--- config.mk ---
export PLATFORM = asap7
export DESIGN_NAME = mux4_rr_arbiter
export DESIGN_NICKNAME = d
export VERILOG_FILES = /design/src/rtl/mux4_arb_pkg.sv /design/src/rtl/rr_pick4.sv /design/src/rtl/mux4_rr_arbiter.sv
export SDC_FILE = /design/constraint.sdc
export NUM_CORES = 1
export LEC_CHECK = 0
export ABC_AREA = 1
export BUFFER_PORTS_ARGS = -buffer_cell BUFx3_ASAP7_75t_R
export CAP_MARGIN = 20
export CORE_UTILIZATION = 55
export CORNER = BC
export DETAILED_ROUTE_END_ITERATION = 16
export PLACE_DENSITY = 0.88
export SYNTH_ARGS = -nofsm -noshare
export SYNTH_HDL_FRONTEND = slang
export SYNTH_SLANG_ARGS = --single-unit
--- constraint.sdc ---
# times in ps, capacitances in fF
create_clock -name clk -period 270 [get_ports clk]
set_clock_uncertainty 10 [all_clocks]
set_input_delay 54 -clock clk [delete_from_list [all_inputs] [get_ports clk]]
set_output_delay 54 -clock clk [all_outputs]
set_load 3 [all_outputs]
--- src/rtl/mux4_arb_pkg.sv ---
// ----------------------------------------------------------------------------
// mux4_arb_pkg
// Shared constants and types for the 4-way round-robin mux arbiter.
//   NUM_REQ  : number of requesters (4)
//   SEL_W    : width of a requester index (2)
//   state_t  : arbiter FSM state (IDLE, GRANT)
//   onehot() : index -> one-hot grant vector
// ----------------------------------------------------------------------------
package mux4_arb_pkg;

    localparam int NUM_REQ = 4;
    localparam int SEL_W   = 2;

    typedef enum logic {
        IDLE  = 1'b0,
        GRANT = 1'b1
    } state_t;

    function automatic logic [NUM_REQ-1:0] onehot(input logic [SEL_W-1:0] idx);
        return NUM_REQ'(1) << idx;
    endfunction

endpackage

--- src/rtl/rr_pick4.sv ---
// ----------------------------------------------------------------------------
// rr_pick4
// Combinational round-robin picker: returns the first set request bit found
// scanning ptr, ptr+1, ... modulo 4.
//   req   [3:0] in  : request vector
//   ptr   [1:0] in  : index where the scan starts
//   idx   [1:0] out : winning requester (0 when nothing is requested)
//   valid       out : any request present
// ----------------------------------------------------------------------------
module rr_pick4
    import mux4_arb_pkg::*;
(
    input  logic [NUM_REQ-1:0] req,
    input  logic [SEL_W-1:0]   ptr,
    output logic [SEL_W-1:0]   idx,
    output logic               valid
);

    logic [SEL_W-1:0] cand;
    logic             found;

    always_comb begin
        idx   = '0;
        cand  = '0;
        found = 1'b0;
        for (int k = 0; k < NUM_REQ; k++) begin
            // 2-bit add wraps naturally, giving the modulo-4 scan order
            cand = ptr + SEL_W'(k);
            if (!found && req[cand]) begin
                idx   = cand;
                found = 1'b1;
            end
        end
    end

    assign valid = |req;

endmodule

--- src/rtl/mux4_rr_arbiter.sv ---
// ----------------------------------------------------------------------------
// mux4_rr_arbiter
// Round-robin arbiter over 4 requesters that also muxes one data bit from the
// current owner. Two-state FSM (IDLE/GRANT); every release inserts one IDLE
// cycle before the next grant.
//   HOLD_MAX       param : maximum grant length in cycles (1..255), only used
//                          when MUX4_ARB_HOLD_LIMIT_EN is defined
//   clk            in    : rising-edge clock
//   rst_n          in    : synchronous active-low reset
//   req      [3:0] in    : one request bit per requester
//   data_in  [3:0] in    : one data bit per requester
//   gnt      [3:0] out   : registered one-hot grant (or zero)
//   sel      [1:0] out   : registered index of current/last owner
//   busy           out   : high while in GRANT
//   y              out   : registered data_in[sel] while granted, else 0
//   preempt        out   : one-cycle pulse on a forced (hold-limit) release
// Optional feature: define MUX4_ARB_HOLD_LIMIT_EN to enable the hold-limit
// counter and preemption. Without it grants are held until req[sel] drops.
// ----------------------------------------------------------------------------
module mux4_rr_arbiter
    import mux4_arb_pkg::*;
#(
    parameter int unsigned HOLD_MAX = 8
) (
    input  logic               clk,
    input  logic               rst_n,
    input  logic [NUM_REQ-1:0] req,
    input  logic [NUM_REQ-1:0] data_in,
    output logic [NUM_REQ-1:0] gnt,
    output logic [SEL_W-1:0]   sel,
    output logic               busy,
    output logic               y,
    output logic               preempt
);

    if (HOLD_MAX < 1 || HOLD_MAX > 255) begin : g_bad_hold_max
        $error("mux4_rr_arbiter: HOLD_MAX must be in 1..255");
    end

    state_t             state_q, state_d;
    logic [NUM_REQ-1:0] gnt_q,   gnt_d;
    logic [SEL_W-1:0]   sel_q,   sel_d;
    logic [SEL_W-1:0]   ptr_q,   ptr_d;
    logic               y_q,     y_d;

    logic [SEL_W-1:0]   pick_idx;
    logic               pick_valid;

`ifdef MUX4_ARB_HOLD_LIMIT_EN
    logic [7:0]         cnt_q,     cnt_d;
    logic               preempt_q, preempt_d;
    logic               other_pend;

    // Someone other than the owner is waiting; only then is preemption useful
    assign other_pend = |(req & ~gnt_q);
`endif

    rr_pick4 u_pick (
        .req   (req),
        .ptr   (ptr_q),
        .idx   (pick_idx),
        .valid (pick_valid)
    );

    always_comb begin
        state_d = state_q;
        gnt_d   = gnt_q;
        sel_d   = sel_q;
        ptr_d   = ptr_q;
`ifdef MUX4_ARB_HOLD_LIMIT_EN
        cnt_d     = cnt_q;
        preempt_d = 1'b0;
`endif
        case (state_q)
            IDLE: begin
                gnt_d = '0;
                if (pick_valid) begin
                    state_d = GRANT;
                    gnt_d   = onehot(pick_idx);
                    sel_d   = pick_idx;
`ifdef MUX4_ARB_HOLD_LIMIT_EN
                    cnt_d   = 8'd1;
`endif
                end
            end
            GRANT: begin
                if (!req[sel_q]) begin
                    state_d = IDLE;
                    gnt_d   = '0;
                    ptr_d   = sel_q + SEL_W'(1);
`ifdef MUX4_ARB_HOLD_LIMIT_EN
                    cnt_d   = '0;
`endif
                end
`ifdef MUX4_ARB_HOLD_LIMIT_EN
                else if (cnt_q == 8'(HOLD_MAX)) begin
                    // Limit reached: yield only if someone else is waiting,
                    // otherwise keep the grant with the counter saturated.
                    if (other_pend) begin
                        state_d   = IDLE;
                        gnt_d     = '0;
                        ptr_d     = sel_q + SEL_W'(1);
                        cnt_d     = '0;
                        preempt_d = 1'b1;
                    end
                end else begin
                    cnt_d = cnt_q + 8'd1;
                end
`endif
            end
            default: begin
                state_d = IDLE;
                gnt_d   = '0;
            end
        endcase

        // y shows the owner's data with one cycle of lag, and only while the
        // grant continues; it reads 0 in every IDLE cycle.
        y_d = ((state_q == GRANT) && (state_d == GRANT)) ? data_in[sel_q] : 1'b0;
    end

    always_ff @(posedge clk) begin
        if (!rst_n) begin
            state_q <= IDLE;
            gnt_q   <= '0;
            sel_q   <= '0;
            ptr_q   <= '0;
            y_q     <= 1'b0;
`ifdef MUX4_ARB_HOLD_LIMIT_EN
            cnt_q     <= '0;
            preempt_q <= 1'b0;
`endif
        end else begin
            state_q <= state_d;
            gnt_q   <= gnt_d;
            sel_q   <= sel_d;
            ptr_q   <= ptr_d;
            y_q     <= y_d;
`ifdef MUX4_ARB_HOLD_LIMIT_EN
            cnt_q     <= cnt_d;
            preempt_q <= preempt_d;
`endif
        end
    end

    assign gnt  = gnt_q;
    assign sel  = sel_q;
    assign busy = (state_q == GRANT);
    assign y    = y_q;
`ifdef MUX4_ARB_HOLD_LIMIT_EN
    assign preempt = preempt_q;
`else
    assign preempt = 1'b0;
`endif

endmodule

==> results.json, run 1 <==
{
  "nFillCells": 127,
  "worstPathArrival_ps": 233,
  "timing_hold_violations_final": 0,
  "hp-class": "in2reg",
  "r2r-end": "gnt[2]",
  "cts-root-buf": "BUFx2",
  "startpoint_type": "flop",
  "synth_nets": 130,
  "report.final.slew_viol_count": 0,
  "dp_slack_ps": 45.97,
  "die_x_um": 6.911,
  "crit_path_max_fanout": 10,
  "grt_max_degree": 11,
  "port_buffers": 17,
  "ir_drop_uv": 8407,
  "htree_levels": 1,
  "grt_pass1_vias": 960,
  "ys_ff_latch": 10,
  "powerDensity_mw_per_mm2": 26600,
  "critPathRequiredTime_ps": 280,
  "max_slew.worst_pin.slew_ps": 53.40,
  "areaGrowthSynthToFinish_pct": 18.46,
  "final_nets": 150,
  "dpl.hpwl_um": 175.9,
  "std_cell_rows": 17,
  "max_stage_delay_ps": 52,
  "gp_congestion": 0.4898,
  "max-cap-violations": 0,
  "cts_hold_buf": 0,
  "path_buf_inv": 1,
  "drtAntennaViolNets": 0,
  "clk_latency_ps": 29,
  "ys_seq_area_share_pct": 21.98,
  "drtIter0Drc": 0,
  "multiInputGateArea_um2": 8.675,
  "final_common_cell": "INVx1",
  "wirelength_um": 202,
  "drt-pass1-iter-count": 1,
  "die_area_um2": 47.76,
  "wire_per_inst_um": 1.168,
  "drc_errors": 0,
  "drive_gt1_share_pct": 30.22,
  "r2r_setup_slack_ps": 46,
  "slowest_stage": "DFFHQNx1",
  "seq_area_um2": 2.916,
  "grt_pass1_wl_um": 372,
  "dieHeight_um": 6.911,
  "vias": 990,
  "cts_resized": 0,
  "finalSetupTns_ps": 0,
  "path_class": "reg2reg",
  "cp_cell_sequence": "BUFx3, NAND2x2, OAI21x1, NAND2x1, NAND2x1, NAND2x2, NOR2x2, OAI21x1, NAND2x1, OAI21x1",
  "synth.distinct_cells": 23,
  "initial_utilization_pct": 59.48,
  "post-cts-setup-buffers": 0,
  "layout_setup_ws_ps": 46.28,
  "grt_overflow": 0,
  "setup_viol": 0,
  "regToRegStartpoint": "ptr_q[0]",
  "holdWs_ps": 30.69,
  "rsz0062_at_grt": "no",
  "io_pins": 19,
  "clockBufferDepth": 2,
  "n_antenna_cell": 0,
  "min_from": "rst_n",
  "period_needed_ps": 223.7,
  "layout_common_cells": "INVx1 (23), NAND2x1 (21), BUFx3 (18)",
  "hold_path_depth": 2,
  "status": "finished, final reports clean",
  "p_leak_nw": 9.359,
  "synth.avg_cell_area_um2": 0.1106,
  "via_per_inst": 5.723,
  "yosysWarnings": 1,
  "period_share_pct": 82.86,
  "cts_sinks": 10,
  "cts_tree": "done",
  "synth_area_um2": 13.27,
  "r2r_cells": 10,
  "grt_usage_pct": 5.770,
  "core-area_um2": 22.31,
  "relSlewSlack_pct": 83.31,
  "cts_buffers": 3,
  "path_delay_family": "simple AND/OR/NAND/NOR gates",
  "fmax_mhz": 4470,
  "end_kind": "flop",
  "clkTransAtPathRegs_ps": 15,
  "syn_inst": 120,
  "whs_endpoint": "busy"
}
[where the power goes]
group	internal, W	total (W)	leakage (nW)	switching [W]
Combinational	0.000104	0.000271	7.52	0.000168
Sequential	0.0000857	0.000103	1.62	0.0000171
Clock	0.0000238	0.0000440	0.217	0.0000202
Total	0.000213	0.000418	9.36	0.000205
[worst max path at each step]
| stage | start | endpoint | slack, ps | cells past startpoint |
|---|---|---|---|---|
| 2_1_floorplan | ptr_q[0] | gnt[0] | 63 | 10 |
| 3_3_place_gp | ptr_q[0] | gnt[2] | 50 | 9 |
| 3_5_place_dp | ptr_q[0] | gnt[2] | 46 | 9 |
| 4_1_cts | ptr_q[0] | gnt[2] | 46 | 9 |
| 5_1_grt | ptr_q[0] | gnt[2] | 38 | 10 |
| 6_report | ptr_q[0] | gnt[2] | 46 | 10 |
[cells by family (layout without fill, tap and decap cells)]
family	Yosys count	in the layout	share of synthesized area, %
AND/OR/NAND/NOR	41	41	31.43
AO/OA/AOI/OAI	36	36	30.33
buffers and inverters	29	48	12.31
flip-flops	10	10	21.98
XOR/XNOR	3	3	3.626
other	1	1	0.3297
[synthesized netlist by cell type (all sizes together)]
master / instances / area share, %
AND2: 1 / 0.66
AND3: 2 / 1.3
AO21: 4 / 2.6
AOI21: 7 / 6.2
BUF: 3 / 3.4
DFFHQN: 10 / 22
INV: 26 / 8.9
NAND2: 24 / 17
NAND3: 2 / 2.4
NOR2: 10 / 7.5
NOR3: 2 / 2.4
OA21: 6 / 4.6
OA211: 2 / 1.8
OAI21: 16 / 14
OAI22: 1 / 1.1
TIELO: 1 / 0.33
XNOR2: 1 / 1.2
XOR2: 2 / 2.4
[flip-flops by register name (all words and copies together), names as in the netlist]
name,cells
ptr_q,2
y,1
busy,1
gnt,4
sel,2
[stage by stage]
step           total power, W  cells  util [%]  cell area, um^2
2_1_floorplan       0.0003451    120         -            13.27
3_3_place_gp        0.0003741    169     68.95            15.38
3_5_place_dp        0.0003769    169     68.95            15.38
4_1_cts             0.0004197    173     70.46            15.72
5_1_grt             0.0004348    173     70.46            15.72
6_report            0.0004180    173     70.46            15.72
[metal layers]
metal  track usage (%)  routed length [um]
M7                   0                   0
M6                   0                   0
M5               2.627                   8
M4               1.630                  13
M3               11.90                 101
M2               11.84                  78
[final cells by class]
class | count | share of cell area [%]
clock buffers | 4 | 2.134
inverters | 26 | 7.514
multi-input cells | 80 | 55.19
flip-flops and latches | 10 | 18.55
well taps | 34 | 6.308
tie cells | 1 | 0.2783
repair buffers | 18 | 10.02
Note: power is estimated with default switching activity, not from simulation.
==> inputs of run 2 (changes only) <==
--- a/config.mk
+++ b/config.mk
@@ -8,10 +8,10 @@
 export ABC_AREA = 1
 export BUFFER_PORTS_ARGS = -buffer_cell BUFx3_ASAP7_75t_R
 export CAP_MARGIN = 20
-export CORE_UTILIZATION = 55
+export CORE_UTILIZATION = 50
 export CORNER = BC
 export DETAILED_ROUTE_END_ITERATION = 16
-export PLACE_DENSITY = 0.88
+export PLACE_DENSITY = 0.85
 export SYNTH_ARGS = -nofsm -noshare
 export SYNTH_HDL_FRONTEND = slang
 export SYNTH_SLANG_ARGS = --single-unit
==> constraint.sdc (replaced) <==
# times in ps, capacitances in fF
create_clock -name clk -period 180 [get_ports clk]
set_clock_uncertainty 10 [all_clocks]
set_input_delay 36 -clock clk [delete_from_list [all_inputs] [get_ports clk]]
set_output_delay 36 -clock clk [all_outputs]
set_load 3 [all_outputs]
==> results.json, run 2 (same netlist as run 1, synthesis figures left out) <==
{
  "seqPwrFrac_pct": 20.0,
  "hp-class": "in2reg",
  "drtIter0Drc": 20,
  "period_needed_ps": 205.3,
  "cpMostUsedCell": "NAND2x1",
  "cts_buffers": 3,
  "cts-root-buf": "BUFx2",
  "powerDensity_mw_per_mm2": 40730,
  "path_delay_family": "flip-flops",
  "grt_pass1_vias": 1146,
  "fmax_mhz": 4871,
  "cts_hold_buf": 0,
  "worstPathArrival_ps": 215,
  "drc_errors": 0,
  "ir_drop_uv": 12330,
  "dpl.hpwl_um": 201.5,
  "core-area_um2": 24.67,
  "path_class": "reg2reg",
  "layout_common_cells": "BUFx3 (38), INVx1 (22), NAND2x1 (21)",
  "status": "finished with violations",
  "die_area_um2": 51.14,
  "slowest_stage": "DFFHQNx2",
  "grt_overflow": 0,
  "relSlewSlack_pct": 87.94,
  "cts_sinks": 10,
  "drtAntennaViolNets": 0,
  "end_kind": "flop",
  "gp_congestion": 0.4920,
  "rsz0062_at_grt": "yes",
  "n_antenna_cell": 0,
  "report.final.slew_viol_count": 0,
  "io_pins": 19,
  "initial_utilization_pct": 53.78,
  "p_leak_nw": 12.12,
  "drive_gt1_share_pct": 44.17,
  "p_switching_w": 0.0003397,
  "path_buf_inv": 2,
  "final_common_cell": "BUFx3",
  "port_buffers": 17,
  "htree_levels": 1,
  "std_cell_rows": 18,
  "die_x_um": 7.151,
  "stdcell_area_um2": 18.23,
  "layout_setup_ws_ps": -25.28,
  "grt_max_degree": 7,
  "violations": "setup timing",
  "crit_path_max_fanout": 4,
  "finalPower_w": 0.0007423,
  "dieHeight_um": 7.151,
  "cp_cell_sequence": "BUFx6f, XOR2x2, NAND2x1, NAND2x1, BUFx3, NAND3x1, NOR2x1, AOI21x1, OAI21x1",
  "startpoint_type": "flop",
  "p_sw_share_pct": 45.76,
  "vias": 1057,
  "place_area_um2": 17.44,
  "critPathRequiredTime_ps": 190,
  "nFillCells": 141,
  "max-cap-violations": 0,
  "grt_usage_pct": 6.989,
  "largest_register_ffs": 4,
  "period_share_pct": 114.0,
  "max_slew.worst_pin.slew_ps": 38.59,
  "final_nets": 174,
  "wirelength_um": 248,
  "cts_tree": "done",
  "wire_per_inst_um": 1.246,
  "power.internal_w": 0.0004026,
  "clockBufferDepth": 2,
  "via_per_inst": 5.312,
  "clkTransAtPathRegs_ps": 15,
  "max_stage_delay_ps": 51,
  "clkPwrFrac_pct": 8.8,
  "grt_pass1_wl_um": 469,
  "areaGrowthSynthToFinish_pct": 37.36,
  "drt-pass1-iter-count": 2,
  "timing_hold_violations_final": 0,
  "pwr-share-comb_pct": 71.1,
  "utilization_pct": 73.88,
  "setup_viol": 6,
  "clk_latency_ps": 29
}
[run 2: cell type report]
type	instances	area, um^2	area share, %
tap	36	1.050	5.760
clock buffer	4	0.3353	1.840
sequential	10	2.945	16.16
multi-input combinational	80	8.806	48.32
tie	1	0.04374	0.2400
inverter	26	1.210	6.640
timing repair buffer	42	3.835	21.04
[run 2: repair_timing]
action,in CTS,in global routing
endpoints found under the hold margin,0,0
gates cloned,1,0
setup buffers,3,0
pin swaps,8,3
setup endpoints to repair,6,6
gates resized for setup,1,1
[run 2: routing by layer]
layer	vias to the layer above	global-route usage (%)	wire [um]
M7	-	0	0
M2	546	13.29	86
M1	459	-	-
M6	0	0	0
M5	0	2.282	10
M3	42	15.91	136
M4	10	2.151	15
[run 2: worst paths after layout]
| check | startpoint | to | slack (ps) | depth (start not counted) |
|---|---|---|---|---|
| min reg2reg | gnt[1] | gnt[1] | 37 | 3 |
| min | rst_n | busy | 13 | 2 |
| max | ptr_q[0] | gnt[2] | -25 | 9 |
| max reg2reg | ptr_q[0] | gnt[2] | -25 | 9 |
[run 2: stage by stage]
stage,TNS [ps],hold WS [ps],setup WS [ps],cells
after floorplan,-124.2,29.59,-23.70,120
after global placement,-130.8,36.39,-22.51,191
after detailed placement,-147.9,36.97,-25.69,191
after CTS,-128.7,12.80,-23.00,199
after global routing,-178.0,12.06,-31.59,199
final,-142.8,13.35,-25.28,199
[run 2: power groups by stage]
stage / Sequential, W / Combinational (W) / Clock (W)
6_report: 0.000149 / 0.000528 / 0.0000656
2_1_floorplan: 0.000154 / 0.000368 / 0
5_1_grt: 0.000150 / 0.000550 / 0.0000695
3_5_place_dp: 0.000151 / 0.000502 / 0
4_1_cts: 0.000149 / 0.000523 / 0.0000660
3_3_place_gp: 0.000151 / 0.000495 / 0
[run 2: worst reg2reg max path, stage by stage (launching register included)]
cell      delay, ps
DFFHQNx2         51
BUFx6f           19
XOR2x2           30
NAND2x1           9
NAND2x1          17
BUFx3            17
NAND3x1           7
NOR2x1            9
AOI21x1          14
OAI21x1          13
==> inputs of run 3 (changes only) <==
--- a/config.mk
+++ b/config.mk
@@ -8,6 +8,7 @@
 export ABC_AREA = 1
 export BUFFER_PORTS_ARGS = -buffer_cell BUFx3_ASAP7_75t_R
 export CAP_MARGIN = 20
+export CORE_MARGIN = 2
 export CORE_UTILIZATION = 50
 export CORNER = BC
 export DETAILED_ROUTE_END_ITERATION = 16
==> results.json, run 3 (same netlist as run 1, synthesis figures left out) <==
{
  "die_area_um2": 83.74,
  "ir_drop_uv": 13180,
  "drtIter0Drc": 23,
  "io_pins": 19,
  "cts_tree": "done",
  "report.final.slew_viol_count": 0,
  "vias": 1023,
  "grt_pass1_vias": 1042,
  "period_needed_ps": 205.2,
  "grt_pass1_wl_um": 449,
  "multiInputGateArea_um2": 8.748,
  "min_from": "rst_n",
  "wl_m2_um": 94,
  "dieHeight_um": 9.151,
  "drtAntennaViolNets": 0,
  "path_class": "reg2reg",
  "timing_hold_violations_final": 0,
  "startpoint": "ptr_q[0]",
  "dpl.hpwl_um": 227.9,
  "clkTransAtPathRegs_ps": 16,
  "layout_setup_ws_ps": -25.24,
  "wire_per_inst_um": 1.335,
  "final_nets": 172,
  "r2r-end": "gnt[2]",
  "layout_common_cells": "BUFx3 (36), INVx1 (22), NAND2x1 (20)",
  "startpoint_type": "flop",
  "r2r_setup_slack_ps": -25,
  "die_x_um": 9.151,
  "max_slew.worst_pin.slew_ps": 39.07,
  "final_common_cell": "BUFx3",
  "drt-pass1-iter-count": 2,
  "port_buffers": 17,
  "p_leak_nw": 11.98,
  "worstPathArrival_ps": 216,
  "largest_register_ffs": 4,
  "violations": "setup timing",
  "hp-class": "in2reg",
  "dr_wl_m3_um": 134,
  "regToRegStartpoint": "ptr_q[0]",
  "grt_max_degree": 7,
  "fmax_mhz": 4872,
  "drive_gt1_share_pct": 42.86,
  "seq_area_um2": 2.945,
  "nFillCells": 144,
  "max-cap-violations": 0,
  "status": "finished with violations",
  "holdWs_ps": 11.72,
  "areaGrowthSynthToFinish_pct": 35.93,
  "clockBufferDepth": 2,
  "hold_path_depth": 2,
  "core-area_um2": 24.67,
  "r2r_cells": 8,
  "via_per_inst": 5.193,
  "cts_hold_buf": 0,
  "cts-root-buf": "BUFx2",
  "initial_utilization_pct": 53.78,
  "gp_congestion": 0.5157,
  "setup_viol": 6,
  "whs_endpoint": "busy",
  "relSlewSlack_pct": 87.79,
  "dr_wl_m4_um": 18,
  "n_antenna_cell": 0,
  "grt_overflow": 0,
  "wirelength_um": 263,
  "utilization_pct": 73.11,
  "period_share_pct": 114.0,
  "crit_path_max_fanout": 6,
  "htree_levels": 1,
  "drc_errors": 0,
  "critPathRequiredTime_ps": 191,
  "rsz0062_at_grt": "yes",
  "end_kind": "flop",
  "cts_sinks": 10,
  "std_cell_rows": 18,
  "powerDensity_mw_per_mm2": 40090,
  "grt_usage_pct": 4.109,
  "cts_buffers": 3,
  "clk_latency_ps": 30
}
run 3: cell types whose count changed in the layout (fill, tap and decap cells not counted), sizes merged:
cell  change
BUF       -2
run 3: layout make-up:
type | instances | share of cell area [%]
multi-input combinational | 80 | 48.50
sequential | 10 | 16.33
clock buffer | 4 | 1.859
inverter | 26 | 6.871
tap | 36 | 5.821
timing repair buffer | 40 | 20.37
tie | 1 | 0.2425
run 3: worst max-delay path, stage by stage, from the launching register on:
cell and delay [ps]:
DFFHQNx2 50, BUFx6f 20, XOR2x2 29, NOR2x1 13
OAI21x1 21, NOR3x1 15, INVx1 10, AOI21x1 14
OAI21x1 11
run 3: repair_timing:
action	in CTS	in global routing
setup buffers	3	0
pin swaps	14	13
setup endpoints to repair	6	6
gates resized for setup	2	3
run 3: worst max path at each step:
stage / to / slack, ps / cells past startpoint
final: gnt[2] / -25 / 8
after detailed placement: gnt[1] / -30 / 11
after global placement: gnt[0] / -26 / 9
after CTS: gnt[0] / -26 / 11
after floorplan: gnt[0] / -24 / 10
after global routing: gnt[2] / -30 / 8
run 3: where the power goes:
group | internal (W) | leakage (nW) | total, W | switching [W]
clock network | 0.0000357 | 0.217 | 0.0000680 | 0.0000323
registers | 0.000130 | 1.70 | 0.000148 | 0.0000177
logic | 0.000224 | 10.1 | 0.000507 | 0.000283
total | 0.000390 | 12.0 | 0.000723 | 0.000333
run 3: routing by layer:
layer	global-route usage, %	part of all wire, %	up-vias
M1	-	-	455
M2	7.339	36	521
M3	8.458	51	33
M4	1.416	6.8	14
M5	2.772	6.1	0
M6	0	0	0
M7	0	0	-
run 3: metrics by stage:
step | setup TNS [ps] | cell area [um^2] | total power, W | setup slack (ps) | cells
6_report | -134.3 | 18.04 | 0.0007231 | -25.24 | 197
5_1_grt | -163.3 | 18.04 | 0.0007510 | -30.10 | 197
4_1_cts | -137.2 | 17.95 | 0.0007247 | -25.82 | 197
3_5_place_dp | -161.4 | 17.23 | 0.0006367 | -30.26 | 190
3_3_place_gp | -135.1 | 17.23 | 0.0006278 | -25.86 | 190
2_1_floorplan | -124.2 | 13.34 | 0.0005213 | -23.70 | 120
